## src/rtl/skew_delay_line.sv

```systemverilog
// Multi-channel programmable delay line with optional diagonal skew (channel c gets +c cycles),
// per-sample valid tracking, stall, flush and a busy-guarded configuration register.
module skew_delay_line #(
  parameter int DW_DATA   = 8,
  parameter int N_CH      = 4,
  parameter int MAX_DEPTH = 16,
  parameter int W_DEPTH   = 5
) (
  input  logic                      clk,
  input  logic                      reset,
  input  logic                      cfg_load,
  input  logic [W_DEPTH-1:0]        cfg_depth,
  input  logic                      cfg_skew_en,
  output logic                      cfg_err,
  input  logic                      in_valid,
  output logic                      in_ready,
  input  logic [N_CH*DW_DATA-1:0]   in_data,
  input  logic                      stall,
  input  logic                      flush,
  output logic [N_CH-1:0]           out_valid,
  output logic [N_CH*DW_DATA-1:0]   out_data,
  output logic                      busy
);

  localparam int S     = MAX_DEPTH + N_CH - 1;
  localparam int W_IDX = (S > 1) ? $clog2(S) : 1;

  logic [DW_DATA-1:0] data_q [N_CH][S];
  logic [DW_DATA-1:0] data_d [N_CH][S];
  logic [S-1:0]       vld_q  [N_CH];
  logic [S-1:0]       vld_d  [N_CH];

  logic [W_DEPTH-1:0] cfg_depth_q, cfg_depth_d;
  logic               skew_en_q, skew_en_d;
  logic               cfg_err_q, cfg_err_d;

  int                 deff;
  int                 tap_int [N_CH];
  logic [W_IDX-1:0]   tap_idx [N_CH];
  logic               busy_w;

  // Effective depth is clamped to [1, MAX_DEPTH]; each channel taps stage L_c-1.
  always_comb begin
    deff = int'(cfg_depth_q);
    if (deff < 1) begin
      deff = 1;
    end else if (deff > MAX_DEPTH) begin
      deff = MAX_DEPTH;
    end
    for (int c = 0; c < N_CH; c++) begin
      tap_int[c] = deff - 1 + (skew_en_q ? c : 0);
      tap_idx[c] = W_IDX'(tap_int[c]);
    end
  end

  always_comb begin
    busy_w = 1'b0;
    for (int c = 0; c < N_CH; c++) begin
      busy_w = busy_w | (|vld_q[c]);
    end
  end

  // NOTE: every output of a combinational block gets a default first, so no path infers a latch.
  always_comb begin
    data_d = data_q;
    vld_d  = vld_q;
    if (flush) begin
      for (int c = 0; c < N_CH; c++) begin
        vld_d[c] = '0;
      end
    end else if (!stall) begin
      for (int c = 0; c < N_CH; c++) begin
        data_d[c][0] = in_valid ? in_data[c*DW_DATA +: DW_DATA] : '0;
        vld_d[c][0]  = in_valid;
        for (int j = 1; j < S; j++) begin
          data_d[c][j] = data_q[c][j-1];
          // Flags are dropped once a sample moves past its channel's tap, so busy
          // falls as soon as the last sample has been presented.
          vld_d[c][j]  = vld_q[c][j-1] && (j <= tap_int[c]);
        end
      end
    end
  end

  always_comb begin
    cfg_depth_d = cfg_depth_q;
    skew_en_d   = skew_en_q;
    cfg_err_d   = cfg_load & busy_w;
    if (cfg_load && !busy_w) begin
      cfg_depth_d = cfg_depth;
      skew_en_d   = cfg_skew_en;
    end
  end

  // NOTE: the data stages are reset too, because out_data and the stage contents must read as zero after reset.
  always_ff @(posedge clk or posedge reset) begin
    if (reset) begin
      data_q      <= '{default: '0};
      vld_q       <= '{default: '0};
      cfg_depth_q <= W_DEPTH'(1);
      skew_en_q   <= 1'b0;
      cfg_err_q   <= 1'b0;
    end else begin
      data_q      <= data_d;
      vld_q       <= vld_d;
      cfg_depth_q <= cfg_depth_d;
      skew_en_q   <= skew_en_d;
      cfg_err_q   <= cfg_err_d;
    end
  end

  always_comb begin
    out_valid = '0;
    out_data  = '0;
    for (int c = 0; c < N_CH; c++) begin
      if (!stall && vld_q[c][tap_idx[c]]) begin
        out_valid[c]                    = 1'b1;
        out_data[c*DW_DATA +: DW_DATA]  = data_q[c][tap_idx[c]];
      end
    end
  end

  assign in_ready = ~stall;
  assign busy     = busy_w;
  assign cfg_err  = cfg_err_q;

endmodule

```

## config.mk

```make
export PLATFORM = ihp-sg13g2
export DESIGN_NAME = skew_delay_line
export DESIGN_NICKNAME = d
export VERILOG_FILES = /design/src/rtl/skew_delay_line.sv
export SDC_FILE = /design/constraint.sdc
export NUM_CORES = 2
export LEC_CHECK = 0
export BUFFER_PORTS_ARGS = -buffer_cell sg13g2_buf_2
export CAP_MARGIN = 20
export CORE_MARGIN = 20
export CORE_UTILIZATION = 52
export DETAILED_ROUTE_END_ITERATION = 10
export PLACE_DENSITY = 0.74
export SKIP_CTS_REPAIR_TIMING = 1
export SYNTH_ARGS = -nofsm -noshare
export SYNTH_HDL_FRONTEND = slang
export SYNTH_SLANG_ARGS = --single-unit
```

## constraint.sdc

```tcl
create_clock -name clk -period 11.34 [get_ports clk]
set_clock_uncertainty 0.2 [all_clocks]
set_input_delay 1.134 -clock clk [delete_from_list [all_inputs] [get_ports clk]]
set_output_delay 1.134 -clock clk [all_outputs]
set_load 0.02 [all_outputs]
```

## Word level (Yosys, flattened, before mapping)

Index checks and enable logic that the tools add are counted.

- Word-level logic and storage cells: 303
- Bits in registers: 691

- $add $sub $neg: 4
- $lt $le $gt $ge: 82
- Reduce and logical (&&, ||, !) cells: 84
- Bitwise logic cells: 10
- Eq/ne operators: 1
- Muxes and demuxes: 39

Operator list:

| kind | count |
|---|---|
| 5-bit by 32-bit <= comparator with 1-bit output (first input constant) | 32 |
| 4-bit by 32-bit <= comparator with 1-bit output (first input constant) | 16 |
| 6-bit by 32-bit <= comparator with 1-bit output (first input constant) | 12 |
| 3-bit by 32-bit <= comparator with 1-bit output (first input constant) | 8 |
| 8-bit binary-select mux with 5-bit select | 4 |
| 76-bit 2-to-1 mux | 2 |
| 2-bit by 32-bit <= comparator with 1-bit output (first input constant) | 4 |
| 8-bit 2-to-1 mux | 16 |
| 1-bit logical AND | 77 |
| 19-bit OR reduction | 4 |
| 32-bit by 3-bit adder with 32-bit output | 2 |
| 32-bit by 2-bit adder with 32-bit output | 1 |
| 32-bit 2-to-1 mux | 1 |
| 32-bit by 2-bit subtractor with 32-bit output (second input constant) | 1 |
| 6-bit >= comparator (second input constant) | 4 |
| 5-bit by 6-bit less-than comparator with 1-bit output (second input constant) | 4 |
| 5-bit NOT with 6-bit output | 4 |
| 1-bit binary-select mux with 5-bit select | 4 |
| 1-bit 2-to-1 mux | 9 |
| 5-bit greater-than comparator (second input constant) | 1 |
| 5-bit by 1-bit less-than comparator with 1-bit output (second input constant) | 1 |
| 5-bit 2-to-1 mux | 1 |
| 2-bit 2-to-1 mux | 2 |
| 1-bit OR | 3 |
| 5 further kinds | 7 |

## Longest topological paths before layout

- Depth in word-level cells: 10
- Gate-level depth with buffers: 15

## Least setup slack after synthesis

OpenSTA, ideal clock, no wires.

- Path type: input-to-output
- Start point: in stall
- End point: out out_data[9]
- Data arrival time: 1.909 ns
- Slack: 8.097 ns
- Cell stages on the path: 4
- Buffers on the path: 3
- Required time: 10.006 ns
- Path through: buf_1 -> buf_1 -> buf_1 -> nor4_1

- Cells in the longest elaborated chain, start to end: 3

Ends and longest elaborated chain:

| what | RTL line | RTL |
|---|---|---|
| start, declared | 18 | `input logic stall,` |
| 1-bit logical NOT | 116 | `if (!stall && vld_q[c][tap_idx[c]]) begin` |
| 1-bit logical AND | 116 |  |
| 8-bit 2-to-1 mux | 116 |  |
| end, declared | 21 | `output logic [N_CH*DW_DATA-1:0] out_data,` |

Every way passes these cells.

## Final worst setup path

- Start point: reg cfg_depth_q[4]
- End point: out out_data[20]

- Cells in the longest elaborated chain, start to end: 10

Ends and longest elaborated chain:

| what | RTL line | RTL |
|---|---|---|
| start, declared | 33 | `logic [W_DEPTH-1:0] cfg_depth_q, cfg_depth_d;` |
| start signal, assigned | 106 | `cfg_depth_q <= cfg_depth_d;` |
| 5-bit greater-than comparator | 47 | `end else if (deff > MAX_DEPTH) begin` |
| 5-bit 2-to-1 mux | 47 |  |
| 32-bit 2-to-1 mux * | 45 | `if (deff < 1) begin` |
| 32-bit by 2-bit subtractor with 32-bit output * | 51 | `tap_int[c] = deff - 1 + (skew_en_q ? c : 0);` |
| 32-bit by 3-bit adder with 32-bit output * | 51 |  |
| 5-bit NOT with 6-bit output (implied by the code) | 118 | `out_data[c*DW_DATA +: DW_DATA] = data_q[c][tap_idx[c]];` |
| 8-bit binary-select mux with 5-bit select | 118 |  |
| 8-bit 2-to-1 mux (implied by the code) (2 in series) | 118 |  |
| 8-bit 2-to-1 mux * | 116 |  |

Every way passes the cells marked *; elsewhere a longest branch is shown, timed or not. The select of a mux whose other input is x is not followed.

==> results.py <==
metrics = {
    "route": {
        "wire_per_inst_um": 35.6,
        "drt-metal2-wl_um": 53400,
        "drt_iter0_drc": 1377,
        "ant_nets": 0,
        "drt_pass1_iterations": 5,
        "viasPerCell": 7.35,
        "highest_layer": "Metal5",
        "metal4_wirelength_um": 4690,
        "drc": 0,
        "vias": 21800,
        "wirelength_um": 106000,
        "wl_metal3_um": 47500,
    },
    "power": {
        "p_switching_mw": 1.67,
        "sw_frac_of_total_pct": 21.8,
        "power_frac_comb_pct": 18.2,
        "powerDensity_nw_per_um2": 125,
        "p_leak_nw": 3280,
        "fin_total_pwr_mw": 7.65,
        "intPower_mw": 5.98,
        "sequentialPowerShare_pct": 57.0,
        "clock_power_share_pct": 24.7,
        "ir_drop_uv": 1550,
    },
    "timing": {
        "drv_fanout": 1,
        "final.setup.tns_ns": 0,
        "rsz0062_at_grt": "false",
        "max_clock_freq_ghz": 0.211,
        "drv_slew": 0,
        "min_period_over_period_pct": 41.8,
        "fin_crit_ns": 4.74,
        "finalHoldViolations": 0,
        "setup_slack_ns": 6.60,
        "setup_viol": 0,
        "slew_headroom_pct": 65.3,
        "holdWs_ns": 0.0916,
        "tightest_slew_ns": 0.870,
    },
    "finish": {
        "n_antenna_cell": 0,
        "area_delta_synth_final_pct": 9.28,
        "instances_no_fill": 2972,
        "fin_nets": 3016,
        "layout-drive-gt1-share_pct": 6.70,
    },
    "worst_setup_path": {
        "worstPathMaxFanout": 8,
        "cp.required_ns": 10.01,
        "crit_type": "register to primary output",
        "cp.arrival_ns": 3.40,
        "critPathCaptureType": "primary output",
        "crit_path_start_kind": "register",
    },
    "die": {
        "ios": 83,
        "die_area_um2": 136000,
        "rows": 86,
        "core_um2": 107000,
        "num_tap_cells": 0,
        "fp.dieH_um": 369,
        "start_util_pct": 52.6,
        "die_w_um": 369,
    },
    "global_routing": {
        "grt_max_degree": 17,
        "grt_usage_pct": 9.91,
        "gr-total-overflow": 0,
        "grt_pass1_wl_um": 164000,
        "antenna_found_initial": 0,
        "first_global_vias": 22900,
    },
    "synthesis": {
        "synth_compound_area_share_pct": 8.78,
        "syn_avg_cell_area_um2": 21.0,
        "yosys.area_share.simple_pct": 8.77,
        "synthesis.area_um2": 56200,
        "syn_inst": 2677,
        "synthMuxAreaShare_pct": 22.2,
        "yosysSeqAreaShare_pct": 55.0,
        "ys_warn_count": 1,
        "yosys.area_share.xor_xnor_pct": 0.103,
        "ys_ff_latch": 631,
        "syn-num-nets": 2721,
        "synth_cell_types": 35,
        "synth_comb_area_leader": "multiplexers",
    },
    "place": {
        "dp_slack_ns": 7.04,
        "dpl.hpwl_um": 77700,
        "place_congestion": 0.513,
        "dp_cells": 2874,
        "numPortBuffers": 82,
    },
    "clock_network": {
        "h-tree-depth": 4,
        "cts_tree": "done",
        "cts_buffers": 96,
        "clk_latency_ns": 0.35,
        "clkTransAtPathRegs_ns": 0.02,
        "clk_path_buf_depth": 3,
        "cts_root_buffer": "buf_16",
        "clock_sinks": 631,
    },
    "job": {
        "max_cap_viol_count": 0,
    },
    "status": {
        "outcome": "finished with violations",
        "violations": "max-fanout violations",
    },
    "worst_hold_path": {
        "worst_hold_path_type": "register to register",
    },
}
==> registers in the layout, summed over array words and instances (netlist names) <==
name and count:
vld_q 64, data_q 560, skew_en_q 1, cfg_err 1, cfg_depth_q 5
==> cells by family after synthesis <==
| kind of cell | Yosys count |
|---|---|
| XOR/XNOR | 4 |
| AND/OR/NAND/NOR | 600 |
| AO/OA/AOI/OAI | 485 |
| buffers and inverters | 304 |
| flip-flops | 631 |
| multiplexers | 653 |
==> power by group through the flow <==
stage	Combinational (mW)	Sequential, mW	Clock (mW)
6_report	1.39	4.37	1.89
3_5_place_dp	1.37	4.38	0
4_1_cts	1.39	4.37	1.90
2_1_floorplan	1.16	4.30	0
3_3_place_gp	1.34	4.35	0
5_1_grt	1.50	4.43	1.98
==> path summary, 6_finish.rpt <==
| path | slack (ns) | from | end | cells past startpoint |
|---|---|---|---|---|
| worst max-delay path | 6.60 | cfg_depth_q[4]$_DFFE_PP0P_ | out_data[20] | 13 |
| worst min-delay path | 0.09 | data_q[302]$_DFFE_PP0P_ | data_q[294]$_DFFE_PP0P_ | 2 |
| worst max register to register | 8.34 | cfg_depth_q[4]$_DFFE_PP0P_ | vld_q[4]$_DFFE_PP0P_ | 11 |
| worst min register to register | 0.09 | data_q[302]$_DFFE_PP0P_ | data_q[294]$_DFFE_PP0P_ | 2 |
| max in group asynchronous | 7.79 | reset | vld_q[26]$_DFFE_PP0P_ | 11 |
| min in group asynchronous | 0.85 | reset | data_q[604]$_DFFE_PP0P_ | 2 |
==> layout by cell type, fill, tap and decap left out, drive strengths merged, types with 11 or more instances in the layout <==
| cell | n |
|---|---|
| mux2 | 621 |
| nor2b | 32 |
| nor2 | 106 |
| nand2b | 22 |
| dfrbpq | 631 |
| a21oi | 145 |
| nand2 | 267 |
| or2 | 11 |
| inv | 64 |
| mux4 | 32 |
| buf | 535 |
| nand3 | 87 |
| a221oi | 49 |
| o21ai | 167 |
| a21o | 16 |
| a22oi | 108 |
| nand4 | 15 |
| nor3 | 19 |
| nor4 | 30 |
==> per-layer routing <==
layer   GRT usage [%]  vias up
Metal5         0.0348        -
Metal3           16.0      656
Metal1              -    10700
Metal2           23.9    10400
Metal4          0.494       27
==> layout make-up <==
cell class                 count  area, um2
clock inverter                 1       5.44
multi-input combinational   1742      22400
inverter                      63        347
sequential                   631      30900
clock buffer                  97       4400
fill                        5161      45300
timing repair buffer         438       3330
==> Yosys cell counts <==
library cell,instances,area share (%)
buf_2,51,0.82
nand3_1,87,1.4
mux2_1,621,20
buf_1,129,1.7
mux4_1,32,2.2
a21oi_2,3,0.078
and2_1,5,0.081
nor4_1,30,0.58
buf_16,2,0.16
nand2b_1,22,0.36
or3_1,2,0.045
inv_2,1,0.013
nor3_2,1,0.029
a221oi_1,49,1.3
xor2_1,2,0.052
a22oi_1,108,2.1
nand2_1,263,3.4
buf_4,40,1.0
buf_8,19,0.80
nor2b_2,1,0.023
dfrbpq_1,631,55
o21ai_1,167,2.7
nand4_1,15,0.29
or2_1,11,0.18
nor3_1,18,0.29
nor2b_1,31,0.50
and3_1,3,0.068
a21oi_1,142,2.3
a21o_1,16,0.36
nor2_1,97,1.3
nand3b_1,1,0.023
inv_1,62,0.60
nor2_2,9,0.17
nand2_2,4,0.078
xnor2_1,2,0.052
==> worst max-delay path, stage by stage (launching register included) <==
cell and delay (ns):
dfrbpq_1 0.28, buf_1 0.19, nor2b_1 0.44, inv_1 0.13, a22oi_1 0.25, buf_1 0.30, nor2_2 0.22, nor2_2 0.28
a21oi_1 0.13, a22oi_1 0.09, o21ai_1 0.15, buf_1 0.24, a221oi_1 0.21, buf_2 0.16
==> through the flow <==
step,instance area (um2),util (%)
after floorplan,56200,-
after detailed placement,57000,53.4
after global placement,57000,53.4
after global routing,61400,57.5
final,61400,57.5
after CTS,61400,57.5
No activity file was read; power rests on OpenSTA's default activity.
